[src/rtl/io_port_bank.sv]
// rtl/io_port_bank.sv - I/O register bank: PIN/PORT/DDR per port, synchronised inputs, pin-change IRQs.
// Optional IO_PIN_TOGGLE_EN: writing a PIN address toggles the matching PORT bits.
module io_port_bank #(
    parameter int PORT_COUNT  = 3,
    parameter int PORT_WIDTH  = 8,
    parameter int ADDR_WIDTH  = 8,
    parameter int SYNC_STAGES = 2
) (
    input  logic                             clock,
    input  logic                             reset_n,
    input  logic [ADDR_WIDTH-1:0]            addr,
    input  logic                             write_en,
    input  logic [PORT_WIDTH-1:0]            write_data,
    input  logic                             read_en,
    output logic [PORT_WIDTH-1:0]            read_data,
    output logic                             read_valid,
    input  logic [PORT_COUNT*PORT_WIDTH-1:0] pins_in,
    output logic [PORT_COUNT*PORT_WIDTH-1:0] pins_out,
    output logic [PORT_COUNT*PORT_WIDTH-1:0] pins_dir,
    output logic [PORT_COUNT-1:0]            irq,
    output logic                             irq_any
);

    localparam int BW = PORT_COUNT * PORT_WIDTH;
    localparam int CW = $clog2(SYNC_STAGES + 2);
    localparam logic [CW-1:0] PRIME_DONE = CW'(SYNC_STAGES + 1);

    logic [SYNC_STAGES-1:0][BW-1:0] sync_q, sync_d;
    logic [BW-1:0]                  prev_q, prev_d;
    logic [BW-1:0]                  port_q, port_d;
    logic [BW-1:0]                  ddr_q, ddr_d;
    logic [BW-1:0]                  pcmsk_q, pcmsk_d;
    logic [PORT_COUNT-1:0]          pcifr_q, pcifr_d;
    logic [CW-1:0]                  prime_q, prime_d;
    logic [PORT_WIDTH-1:0]          read_data_q, read_data_d;
    logic                           read_valid_q, read_valid_d;

    logic [BW-1:0]                  pins_sync;
    logic [PORT_COUNT-1:0]          pc_set, pc_clear;
    logic [PORT_WIDTH-1:0]          rd_mux;

    assign pins_sync = sync_q[SYNC_STAGES-1];

    always_comb begin
        sync_d    = sync_q;
        sync_d[0] = pins_in;
        for (int i = 1; i < SYNC_STAGES; i++) begin
            sync_d[i] = sync_q[i-1];
        end
        prev_d  = pins_sync;
        prime_d = (prime_q == PRIME_DONE) ? prime_q : prime_q + CW'(1);
    end

    // Change detection stays off until the synchroniser and prev registers hold real pad values.
    always_comb begin
        pc_set = '0;
        for (int k = 0; k < PORT_COUNT; k++) begin
            pc_set[k] = (prime_q == PRIME_DONE) &&
                        (|((pins_sync[k*PORT_WIDTH +: PORT_WIDTH] ^ prev_q[k*PORT_WIDTH +: PORT_WIDTH])
                           & pcmsk_q[k*PORT_WIDTH +: PORT_WIDTH]));
        end
    end

    always_comb begin
        port_d   = port_q;
        ddr_d    = ddr_q;
        pcmsk_d  = pcmsk_q;
        pc_clear = '0;
        if (write_en) begin
            for (int k = 0; k < PORT_COUNT; k++) begin
`ifdef IO_PIN_TOGGLE_EN
                if (addr == ADDR_WIDTH'(3*k)) begin
                    port_d[k*PORT_WIDTH +: PORT_WIDTH] = port_q[k*PORT_WIDTH +: PORT_WIDTH] ^ write_data;
                end
`endif
                if (addr == ADDR_WIDTH'(3*k + 1)) begin
                    port_d[k*PORT_WIDTH +: PORT_WIDTH] = write_data;
                end
                if (addr == ADDR_WIDTH'(3*k + 2)) begin
                    ddr_d[k*PORT_WIDTH +: PORT_WIDTH] = write_data;
                end
                if (addr == ADDR_WIDTH'(3*PORT_COUNT + k)) begin
                    pcmsk_d[k*PORT_WIDTH +: PORT_WIDTH] = write_data;
                end
            end
            if (addr == ADDR_WIDTH'(4*PORT_COUNT)) begin
                pc_clear = write_data[PORT_COUNT-1:0];
            end
        end
        // A new edge beats a simultaneous write-1-to-clear.
        pcifr_d = (pcifr_q & ~pc_clear) | pc_set;
    end

    // Reads see pre-write register state, so read-during-write returns the old value.
    always_comb begin
        rd_mux = '0;
        for (int k = 0; k < PORT_COUNT; k++) begin
            if (addr == ADDR_WIDTH'(3*k)) begin
                rd_mux = pins_sync[k*PORT_WIDTH +: PORT_WIDTH];
            end
            if (addr == ADDR_WIDTH'(3*k + 1)) begin
                rd_mux = port_q[k*PORT_WIDTH +: PORT_WIDTH];
            end
            if (addr == ADDR_WIDTH'(3*k + 2)) begin
                rd_mux = ddr_q[k*PORT_WIDTH +: PORT_WIDTH];
            end
            if (addr == ADDR_WIDTH'(3*PORT_COUNT + k)) begin
                rd_mux = pcmsk_q[k*PORT_WIDTH +: PORT_WIDTH];
            end
        end
        if (addr == ADDR_WIDTH'(4*PORT_COUNT)) begin
            rd_mux = PORT_WIDTH'(pcifr_q);
        end
        read_data_d  = read_en ? rd_mux : read_data_q;
        read_valid_d = read_en;
    end

    always_ff @(posedge clock or negedge reset_n) begin
        if (!reset_n) begin
            sync_q       <= '0;
            prev_q       <= '0;
            port_q       <= '0;
            ddr_q        <= '0;
            pcmsk_q      <= '0;
            pcifr_q      <= '0;
            prime_q      <= '0;
            read_data_q  <= '0;
            read_valid_q <= 1'b0;
        end else begin
            sync_q       <= sync_d;
            prev_q       <= prev_d;
            port_q       <= port_d;
            ddr_q        <= ddr_d;
            pcmsk_q      <= pcmsk_d;
            pcifr_q      <= pcifr_d;
            prime_q      <= prime_d;
            read_data_q  <= read_data_d;
            read_valid_q <= read_valid_d;
        end
    end

    assign read_data  = read_data_q;
    assign read_valid = read_valid_q;
    assign pins_out   = port_q;
    assign pins_dir   = ddr_q;
    assign irq        = pcifr_q;
    assign irq_any    = |pcifr_q;

endmodule

[config.mk]
export PLATFORM = ihp-sg13g2
export DESIGN_NAME = io_port_bank
export DESIGN_NICKNAME = d
export VERILOG_FILES = /design/src/rtl/io_port_bank.sv
export SDC_FILE = /design/constraint.sdc
export NUM_CORES = 1
export LEC_CHECK = 0
export BUFFER_PORTS_ARGS = -buffer_cell sg13g2_buf_2
export CAP_MARGIN = 5
export CORE_ASPECT_RATIO = 0.9
export CORE_UTILIZATION = 25
export CTS_BUF_LIST = sg13g2_buf_16
export CTS_CLUSTER_DIAMETER = 50
export DETAILED_ROUTE_END_ITERATION = 16
export GPL_TIMING_DRIVEN = 0
export SLEW_MARGIN = 40
export SYNTH_ARGS = -nofsm -noshare
export SYNTH_HDL_FRONTEND = slang
export SYNTH_SLANG_ARGS = --single-unit
[constraint.sdc]
create_clock -name clock -period 1.7 [get_ports clock]
set_clock_uncertainty 0.1 [all_clocks]
set_input_delay 0.17 -clock clock [delete_from_list [all_inputs] [get_ports clock]]
set_output_delay 0.17 -clock clock [all_outputs]
set_load 0.02 [all_outputs]
==> impl_summary.md, run 1 <==
Status
The run finished, with violations left. The checks that failed: max-fanout violations.

Timing
The number of max-fanout violations in the final report is 1. The number of failing setup endpoints in the final timing report is 0. The worst max-slew margin expressed relative to the limit is 85.3%. The number of max-slew violations in the final report is 0. The actual slew at the worst max-slew pin is 0.368 ns.

Counting I/O delays and the setup requirement, the final critical path takes 1.64 ns. After layout, the worst path uses 96.7% of the clock period. For this run, the top clock speed supported by timing is 608 MHz. The final hold violation count is 0.

Setup repair after global routing left no endpoint under its margin.

Yosys
The number of different library cells in the post-synthesis netlist is 35. In the post-synthesis netlist, the biggest area contributors are sg13g2_dfrbpq_1 64%, sg13g2_mux2_1 12%, sg13g2_xor2_1 2.9%, sg13g2_a22oi_1 2.9%, sg13g2_o21ai_1 2.4%. For this run, the number of Yosys warnings is 1. The synthesized netlist cell count is 512. The library cell with the largest summed area after synthesis is sg13g2_dfrbpq_1.

The synthesized flop and latch total is 158. A synthesized cell averages 23.6 µm². Counting every net in the synthesized netlist gives 556. The mapped cell area is 12100 µm². For this run, the register share of the synthesized area comes to 64.0%. Summed over its instances, the top area cell type makes up 64.0% of the synthesized netlist area.

Floorplan
Measured along the y axis, the die boundary spans 244 µm. During tapcell insertion the tool placed 0 well taps. The die covers 65000 µm². The core box area is 47200 µm². The initialized floorplan defines 54 standard-cell rows.

The overall die width is 267 µm. The initial utilization of the core area, before any placement, comes to 25.6%. 105 I/O pins were placed.

Detailed routing
The iteration count of the initial detailed-routing pass is 4. For this run, design rule violations remaining after detail routing come to 0. Dividing the detail-routed wire length by the instance count gives 42.1 µm. After detailed routing, the total wire length is 30900 µm. The first routing iteration left 285 violations. The per-cell via count in the routed design is 6.64. Once detail routing completed, the nets flagged for antenna violations numbered 0.

For this block, the via count after detailed routing is 4879.

Clocking
The number of clock buffers inserted by TritonCTS is 49. Clock-pin slew was measured on the worst setup and hold paths at 0.02 ns. The clock net sink count is 158. The clock latency on the worst-skew pair is 0.29 ns. Post-CTS timing repair inserted 0 buffers for setup. The CTS root buffer is sg13g2_buf_16.

TritonCTS built the clock tree. The maximum level of the CTS H-tree is 5. The clock passes through at most 3 buffers.

Critical path
On the critical path, the stage with the largest delay is an instance of sg13g2_buf_1. Along the worst path, the maximum fanout reaches 8. The largest delay contributor family on the critical path is buffers and inverters. Counting stages on the worst path, the most repeated cell is sg13g2_buf_1. At the worst endpoint, the arrival time is 1.71 ns. For this run, the slowest stage of the critical path takes 0.29 ns.

The signal on the critical path passes through buf_4 > buf_8 > buf_1 > buf_2 > buf_1 > buf_2 > buf_1 > and3_1 > a221oi_1 > a21oi_1. The required time at the endpoint of the critical path is 1.76 ns. By startpoint and endpoint, the worst setup path is classified as in -> reg. The worst setup path is launched from an input pin. The worst register-to-register path ends at read_data[4]. The number of buffer and inverter instances along the worst setup path is 7. Across all register-to-register paths, the minimum setup slack is 0.60 ns. STA classifies the critical path endpoint as a flip-flop. The worst reg2reg path startpoint is pins_dir[12]. Measured in cells, the most critical reg-to-reg path has a length of 5.

Final layout
Cells with a size suffix above 1 make up 24.1% of the layout. The area added between synthesis and finish is 32.1%. The net total in the final layout is 779.

The number of inserted diodes is 0. The final instance area is 16000 µm².

Place
The HPWL after detailed placement is 24400 µm. The count of buffers added on input and output ports is 92. In this run the cell area measured after placement is 13300 µm².

The congestion estimate from routability-driven global placement came to 0.496.

Global route
After global routing the overflow that remains totals 0. The maximum number of pins on one net before global-route repair is 17. The overall global routing resource usage is 6.31%. The global-route wire length before repair is 43800 µm. The number of antenna violations at the first check in global routing is 0. The number of global-route vias before repair is 5163.

Pwr
In this run the power density over the cells is 715 nW/µm². The analysis attributes to cell leakage a power of 2100 nW. The sum of internal, switching and leakage power is 11.4 mW. The worst vdd rail ir drop is 15200 µV.

Worst hold path
The worst hold-check path type is in -> reg. In this run the most critical hold path is launched from write_data[5]. The hold-critical path endpoint is pcmsk_q[21].

Along the worst hold path, the cell count comes to 2.

Flow run
The max-cap violation count is 0.
how the worst max path moves through the flow:
stage / start / endpoint / slack (ns) / cells after the start
5_1_grt: addr[1] / read_data[4] / 0.004 / 10
3_3_place_gp: reset_n / sync_d[40] / -0.76 / 1
2_1_floorplan: addr[4] / pcmsk_q[3] / 0.54 / 7
3_5_place_dp: addr[0] / read_data[4] / -0.27 / 9
6_report: addr[1] / read_data[6] / 0.06 / 10
4_1_cts: addr[0] / read_data[4] / 0.05 / 9
metrics by stage:
stage	std cells	TNS [ns]	utilization (%)	hold slack (ns)	setup slack (ns)
floorplan	512	0	-	0.0836	0.543
global placement	604	-113.13	27.4	0.0849	-0.761
detailed placement	658	-2.60	28.2	0.0842	-0.272
CTS	735	0	33.8	0.0300	0.0500
global route	735	0	33.8	0.0271	0.00373
finish	735	0	33.8	0.0340	0.0557
cells in the mapped netlist, drive strengths merged:
master	count
a21o	2
a21oi	16
a221oi	2
a22oi	32
and2	7
and3	2
and4	5
buf	39
dfrbpq	158
inv	8
mux2	83
mux4	2
nand2	22
nand2b	1
nand3	14
nand3b	4
nand4	10
nor2	22
nor2b	9
nor3	11
nor4	2
o21ai	32
or2	3
or3	1
or4	1
xor2	24
area by class of cell:
class                      instances  area, µm²
fill                            2917      31200
sequential                       158       7740
multi-input combinational        307       3840
clock buffer                      49       2220
timing repair buffer             172       1650
buffer                            39        463
inverter                           8       43.5
clock inverter                     2       10.9
routing by layer:
metal | global-route usage, % | vias up | wire [µm]
Metal1 | - | 2409 | -
Metal3 | 10.9 | 164 | 15000
Metal4 | 0.0609 | 4 | 1010
Metal5 | 0 | - | 13
Metal2 | 14.7 | 2302 | 14900
logic make-up (layout without fill, tap and decap cells):
| kind of cell | count (synthesis) | after routing | share of synthesized area, % |
|---|---|---|---|
| xor gates and xnor gates | 24 | 24 | 2.88 |
| muxes | 85 | 85 | 13.1 |
| buffers and inverters | 47 | 270 | 4.19 |
| AOI/OAI and AO/OA | 84 | 84 | 6.92 |
| DFF | 158 | 158 | 64.0 |
| and+or+nand+nor | 114 | 114 | 8.90 |
power by group:
part / total (mW) / internal, mW / switching (mW)
registers: 5.25 / 5.17 / 0.0779
logic: 0.535 / 0.235 / 0.300
clock network: 5.65 / 4.17 / 1.47
what timing repair did:
| item | in CTS | in global routing |
|---|---|---|
| hold buffers | 26 | 0 |
| setup endpoints to repair | 0 | 1 |
| resized for setup | 0 | 1 |
| endpoints found under the hold margin | 26 | 0 |
cell usage in the layout (no fill, tap or decap):
cell,count
sg13g2_o21ai_1,32
sg13g2_buf_16,49
sg13g2_xor2_1,24
sg13g2_a221oi_1,2
sg13g2_buf_2,103
sg13g2_nor2_1,20
sg13g2_nor4_2,1
sg13g2_nand2_2,2
sg13g2_buf_8,5
sg13g2_mux2_1,83
sg13g2_or4_1,1
sg13g2_a22oi_1,32
sg13g2_or2_1,3
sg13g2_mux4_1,2
sg13g2_nand2_1,20
sg13g2_nor2_2,2
sg13g2_and2_2,1
sg13g2_a21oi_1,16
sg13g2_nor2b_1,7
sg13g2_buf_1,66
sg13g2_and3_1,2
sg13g2_dfrbpq_1,158
sg13g2_and4_1,5
sg13g2_inv_1,10
sg13g2_a21o_1,2
sg13g2_nand3b_1,4
sg13g2_nor2b_2,2
sg13g2_nand4_1,10
sg13g2_nand2b_1,1
sg13g2_dlygate4sd3_1,26
sg13g2_nor3_2,1
sg13g2_nor4_1,1
sg13g2_or3_1,1
sg13g2_and2_1,6
sg13g2_nor3_1,10
sg13g2_buf_4,11
sg13g2_nand3_1,14
registers in the layout, indices dropped and copies added, names as in the netlist:
| register | cells |
|---|---|
| pcmsk_q | 24 |
| read_valid | 1 |
| pins_out | 24 |
| pins_dir | 24 |
| irq | 3 |
| read_data | 8 |
| prev_q | 24 |
| sync_d | 24 |
| pins_sync | 24 |
| prime_q | 2 |
Power figures use the tool's default switching activity.
==> inputs of run 2 (changes only) <==
- clock period: 1.7 -> 1.96 ns (I/O delays scaled with it)
==> run 2 against run 1 <==
  * The flow still finishes with violations (max-fanout violations)
  * Non-clock buffer count is the same
  * Register-to-register slack gained 0.26 ns
  * Routed wire length is essentially flat
  * Highest routed layer unchanged
==> impl_summary.md, run 2 (synthesis results as in run 1) <==
Floorplan
The top-level port count came to 105 (unchanged). The floorplan row count is 54 (unchanged). The height of the die was 244 µm (unchanged). The tap cell count came to 0 (unchanged). The initial cell density of the core came to 25.6% (unchanged). The die area came to 65000 µm² (unchanged).

The overall die width was 267 µm (unchanged). The core box area came to 47200 µm² (unchanged).

Clocking
The clock latency on the worst-skew pair is 0.29 ns (about the same). The buffer levels on the longest clock path is 3 (unchanged). The post-CTS setup buffer count is 0 (unchanged). The number of clock buffers inserted by TritonCTS came to 49 (unchanged). The count of hold buffers inserted by post-cts repair is 26 (unchanged). The clock edge transition at the registers on the reported setup and hold paths is 0.02 ns (about the same). The maximum level of the CTS H-tree is 5 (unchanged). The clock net sink count was 158 (unchanged).

The number of gates resized after CTS is 0 (unchanged). The cell sitting at the root of the clock tree is a sg13g2_buf_16. TritonCTS built the clock tree.

Detailed routing
The number of nets with antenna violations after detailed routing is 0 (unchanged). The iteration count of the initial detailed-routing pass was 4 (unchanged). The total routed wirelength is 31000 µm (about the same). The per-cell via count in the routed design is 6.58 (-0.86%).

The detailed-route wire length per cell came to 42.1 µm (about the same). The DRC violation count after routing is 0 (unchanged). The count of routing violations after the opening detailed-route iteration is 279 (-2.1%). The via count of the routed design came to 4837 (-0.86%).

Critical path
The required time at the endpoint of the critical path is 2.02 ns (+0.26 ns). The largest fanout on the critical path is 8 (unchanged). The type of element launching the critical path is an input pin.

The critical path endpoint category is a flip-flop. The category of the most critical setup path is in -> reg. The data arrival time at the worst-slack endpoint is 1.84 ns (+0.13 ns).

Timing
The worst max-slew margin expressed relative to the limit came to 85.0% (-0.30 points). The achievable clock frequency is 563 MHz. The number of max-fanout violations in the final report came to 1 (unchanged). Setup repair after global routing left no endpoint under its margin. The final critical delay including setup and external delays is 1.78 ns. The final hold violation count is 0 (unchanged). After layout, the worst path uses 90.7% of the clock period.

The post-route worst setup slack is 0.182 ns (+0.127 ns). The number of max-slew violations in the final report is 0 (unchanged). The actual slew at the worst max-slew pin was 0.376 ns (+0.00748 ns). The number of failing setup endpoints in the final timing report is 0 (unchanged).

Global route
The global-route wire length before repair was 43800 µm (unchanged). The number of antenna violations at the first check in global routing is 0 (unchanged). The global routing usage on Metal4 was 0.0609% (unchanged). The maximum number of pins on one net before global-route repair is 17 (unchanged). The leftover overflow at the end of global routing came to 0 (unchanged). The Metal2 layer usage reported by global route came to 14.7% (unchanged).

The overall global routing resource usage is 6.31% (unchanged). The fraction of Metal3 tracks used by global routing was 10.9% (unchanged). The number of global-route vias before repair is 5163 (unchanged).

The global routing's busiest layer is Metal2.

Final layout
The library cell used most frequently in the layout, excluding fill and tap cells, is sg13g2_dfrbpq_1. The proportion of layout cells with a drive suffix above 1 was 23.9% (-0.14 points). The top cell types in the final layout, fill and taps aside, are 158 x sg13g2_dfrbpq_1, 102 x sg13g2_buf_2, 83 x sg13g2_mux2_1. The utilization of the core after routing is 33.8% (about the same). The area added between synthesis and finish is 32.1% (about the same). The number of inserted diodes came to 0 (unchanged).

The net total in the final layout is 779 (unchanged).

Status
The final reports fail on max-fanout violations. The flow ran to the end, but the final reports show violations.

Pwr
The worst vdd rail ir drop is 13200 µV (-13%). The power per cell area is 621 nW/µm² (-13%). The leakage power came to 2100 nW (about the same).

Place
The number of buffer cells added on primary ports is 92 (unchanged). The HPWL after detailed placement is 24400 µm (unchanged). The routability congestion estimate is 0.496 (unchanged). The post-placement worst setup slack is -0.0379 ns (+0.234 ns).

Flow run
The max-cap violation count is 0 (unchanged).

Worst hold path
The worst hold-check path type is in -> reg.
## run 2: changes by cell type in the layout (fill, tap and decap cells not counted)
cell | previous run | this run
sg13g2_buf_2 | 103 | 102
sg13g2_buf_1 | 66 | 67
## run 2: path summary, 6_finish.rpt
kind	endpoint	start	depth (start not counted)	slack, ns
max in group asynchronous	sync_d[41]	reset_n	5	0.76
setup / recovery	read_data[4]	addr[0]	9	0.18
hold reg to reg	pins_sync[10]	sync_d[34]	0	0.09
min in group asynchronous	pins_out[2]	reset_n	2	0.16
hold / removal	pcmsk_q[21]	write_data[5]	2	0.06
setup reg to reg	read_data[4]	pins_dir[12]	5	0.86
## run 2: critical path: stages
cell and delay, ns:
sg13g2_buf_8 0.06, sg13g2_buf_1 0.23, sg13g2_buf_2 0.20, sg13g2_buf_1 0.28, sg13g2_buf_2 0.17, sg13g2_buf_1 0.19
sg13g2_o21ai_1 0.12, sg13g2_a221oi_1 0.28, sg13g2_a21oi_1 0.12
## run 2: where the power goes
group / switching [mW] / internal [mW]
clock network: 1.28 / 3.62
logic: 0.260 / 0.203
registers: 0.0680 / 4.49
total: 1.60 / 8.31
## run 2: area by class of cell
| type | count | area (µm²) |
|---|---|---|
| flip-flops and latches | 158 | 7740 |
| multi-input cells | 307 | 3840 |
| plain buffers | 39 | 463 |
| clock buffers | 49 | 2220 |
| inverters | 8 | 43.5 |
| repair buffers | 172 | 1650 |
| clock inverters | 2 | 10.9 |
| fillers | 2917 | 31200 |
## run 2: through the flow
step                power, mW  TNS, ns  hold WS, ns  std cells  cell area (µm²)
floorplan                4.77        0       0.0836        512            12100
global placement         5.00   -76.15       0.0849        604            12900
finish                   9.91        0       0.0623        735            16000
global route             10.1        0       0.0531        735            16000
CTS                      9.95        0       0.0560        735            16000
detailed placement       5.01  -0.0379       0.0842        658            13300
## run 2: per-layer routing
metal   wire length, µm  vias up
Metal1                -     2404
Metal2            15000     2285
Metal3            15000      142
Metal4             1000        6
Metal5               23        -
==> inputs of run 3 (changes only) <==
- PLACE_DENSITY: not set -> 0.47
==> run 3 against run 2 <==
  * The flow still finishes with violations (max-fanout violations)
  * Design area down 0.19%
  * Setup slack better by 0.059 ns
  * Sequential share of layout area up 0.094 points
  * Combinational power down 1%
  * Cell count shrank 0.41%
  * Clock power about the same
  * Fmax grew 3.4%
  * Routed wire length grew 4.0%
==> impl_summary.md, run 3 (synthesis results as in run 1) <==
Global route
The leftover overflow at the end of global routing is 0 (unchanged). The overall global routing resource usage came to 6.65% (+0.34 points). The number of antenna violations at the first check in global routing is 0 (unchanged). The global-route wire length before repair came to 46100 µm (+5.3%). The number of global-route vias before repair is 5349 (+3.6%).

The maximum number of pins on one net before global-route repair is 17 (unchanged).

Clocking
The buffer levels on the longest clock path is 3 (unchanged). The number of clock buffers inserted by TritonCTS is 49 (unchanged). TritonCTS built the clock tree. CTS placed an instance of sg13g2_buf_16 at the clock tree root. The clock net sink count is 158 (unchanged). The clock latency on the worst-skew pair was 0.29 ns (about the same).

The clock edge transition at the registers on the reported setup and hold paths was 0.02 ns (about the same). The post-CTS setup buffer count is 0 (unchanged). The maximum level of the CTS H-tree came to 5 (unchanged).

Floorplan
The overall die width came to 267 µm (unchanged). The core box area was 47200 µm² (unchanged). The floorplan row count is 54 (unchanged).

The die area came to 65000 µm² (unchanged). The top-level port count is 105 (unchanged). The tap cell count is 0 (unchanged).

The height of the die was 244 µm (unchanged). The initial cell density of the core is 25.6% (unchanged).

Final layout
The number of inserted diodes came to 0 (unchanged). The library cells used most frequently in the layout, excluding fill and tap cells, are 158 x sg13g2_dfrbpq_1, 102 x sg13g2_buf_2, 83 x sg13g2_mux2_1. The combined flip-flop and latch cell area is 7740 µm² (unchanged). The number of filler cells placed in the layout is 2968 (+1.7%). The area added between synthesis and finish is 31.9%.

The library cell used most frequently in the layout, excluding fill and tap cells, is sg13g2_dfrbpq_1. The proportion of layout cells with a drive suffix above 1 was 24.0% (+0.098 points). The net total in the final layout is 776 (-0.39%). The area used by multi-input combinational logic is 3840 µm² (unchanged). The count of non-filler cells in the finished layout is 732 (-0.41%).

Critical path
The worst reg2reg path depth is 5 (unchanged). Traced cell by cell, the critical path runs through buf_8 > buf_1 > buf_2 > buf_1 > buf_2 > buf_1 > o21ai_1 > a221oi_1 > a21oi_1. The worst reg2reg path startpoint is pins_sync[15]. The worst setup path is of the in -> reg kind. The worst setup path is launched from an input pin. The capture point of the worst reg-to-reg path is read_data[7].

The required time at the endpoint of the critical path came to 2.02 ns (about the same). The slowest cell on the critical path is sg13g2_buf_1. The cell depth of the worst setup path is 9 (unchanged).

The largest fanout on the critical path is 8 (unchanged). The data arrival time at the worst-slack endpoint was 1.78 ns (-0.06 ns). The largest stage delay on the critical path is 0.25 ns (-0.03 ns). The most prevalent standard cell on the critical path is sg13g2_buf_1. Grouping stages by cell kind, the critical path spends the most delay in buffers and inverters.

The number of buffer and inverter instances along the worst setup path is 6 (unchanged). The worst setup path is captured at a flip-flop. The reg-to-reg setup timing slack is 0.87 ns (about the same).

Detailed routing
The iteration count of the initial detailed-routing pass is 4 (unchanged). The detailed-route wire length per cell is 44.0 µm (+4.4%). The via count of the routed design is 4865 (+0.58%). The total routed wirelength is 32200 µm (+4.0%). The per-cell via count in the routed design is 6.65 (+0.99%). The number of nets with antenna violations after detailed routing is 0 (unchanged).

The count of routing violations after the opening detailed-route iteration is 318 (+14%). The DRC violation count after routing is 0 (unchanged).

Timing
The portion of the clock cycle consumed by the worst path in the final layout is 87.7% (-3.0 points). The achievable clock frequency was 582 MHz (+3.4%). Setup repair after global routing left no endpoint under its margin.

The worst max-slew margin expressed relative to the limit is 83.9% (-1.1 points). The post-route worst setup slack is 0.241 ns (+0.0591 ns). The number of max-fanout violations in the final report is 1 (unchanged).

The final hold violation count was 0 (unchanged). The worst hold slack after final layout is 0.0697 ns (+0.00735 ns). The number of failing setup endpoints in the final timing report is 0 (unchanged). The number of max-slew violations in the final report was 0 (unchanged). The final critical delay including setup and external delays is 1.72 ns (-0.0591 ns). The actual slew at the worst max-slew pin is 0.404 ns (+0.0284 ns).

Pwr
The sum of internal, switching and leakage power is 9.93 mW (+0.17%). The worst vdd rail ir drop came to 6030 µV (-54%). The leakage power was 2080 nW (-0.56%). The power per cell area came to 623 nW/µm² (+0.36%).

Status
The final reports fail on max-fanout violations. The flow ran to the end, but the final reports show violations.

Place
The number of buffer cells added on primary ports was 92 (unchanged). The total instance count after detailed placement is 656 (-0.30%). The post-placement worst setup slack is -0.0616 ns (-0.0237 ns).

The HPWL after detailed placement is 25300 µm (+4.0%). The routability congestion estimate is 0.512 (+3.2%).

Flow run
The max-cap violation count came to 0 (unchanged).

Worst hold path
The path with the worst hold slack has its endpoint at pcmsk_q[12]. The worst hold-check path type is in -> reg. The number of cells on the worst hold path came to 2 (unchanged). In this run the most critical hold path is launched from write_data[4].
-- run 3: repair_timing --
item | CTS | global route
resized for setup | 0 | 0
endpoints found under the setup margin | 0 | 0
hold endpoints to repair | 25 | 0
hold buffers | 25 | 0
-- run 3: metrics by stage --
step	TNS [ns]	util [%]	area [µm²]
floorplan	0	-	12100
global placement	-78.23	27.4	12900
detailed placement	-0.0616	28.2	13300
CTS	0	33.8	15900
global route	0	33.8	15900
finish	0	33.8	15900
-- run 3: layout make-up --
class,instances,area share (%)
inverter,8,0.273
clock buffer,49,13.9
multi-input combinational,307,24.1
sequential,158,48.5
timing repair buffer,169,10.2
clock inverter,2,0.0683
buffer,39,2.90
-- run 3: how the worst max path moves through the flow --
stage / endpoint / start / slack [ns]
6_report: read_data[4] / addr[0] / 0.24
5_1_grt: read_data[4] / addr[0] / 0.14
4_1_cts: read_data[4] / addr[0] / 0.26
3_5_place_dp: read_data[4] / addr[0] / -0.06
3_3_place_gp: prev_q[21] / reset_n / -0.55
2_1_floorplan: pcmsk_q[3] / addr[4] / 0.78
-- run 3: layer usage --
layer / vias to the layer above / GRT usage (%) / wire length (µm)
Metal4: 2 / 0.0609 / 900
Metal5: - / 0 / 7
Metal1: 2416 / - / -
Metal2: 2312 / 15.3 / 15700
Metal3: 135 / 11.6 / 15600
-- run 3: where the power goes --
part,switching (mW),total [mW],internal (mW)
Clock,1.29,4.92,3.62
Combinational,0.256,0.458,0.201
Sequential,0.0718,4.56,4.49
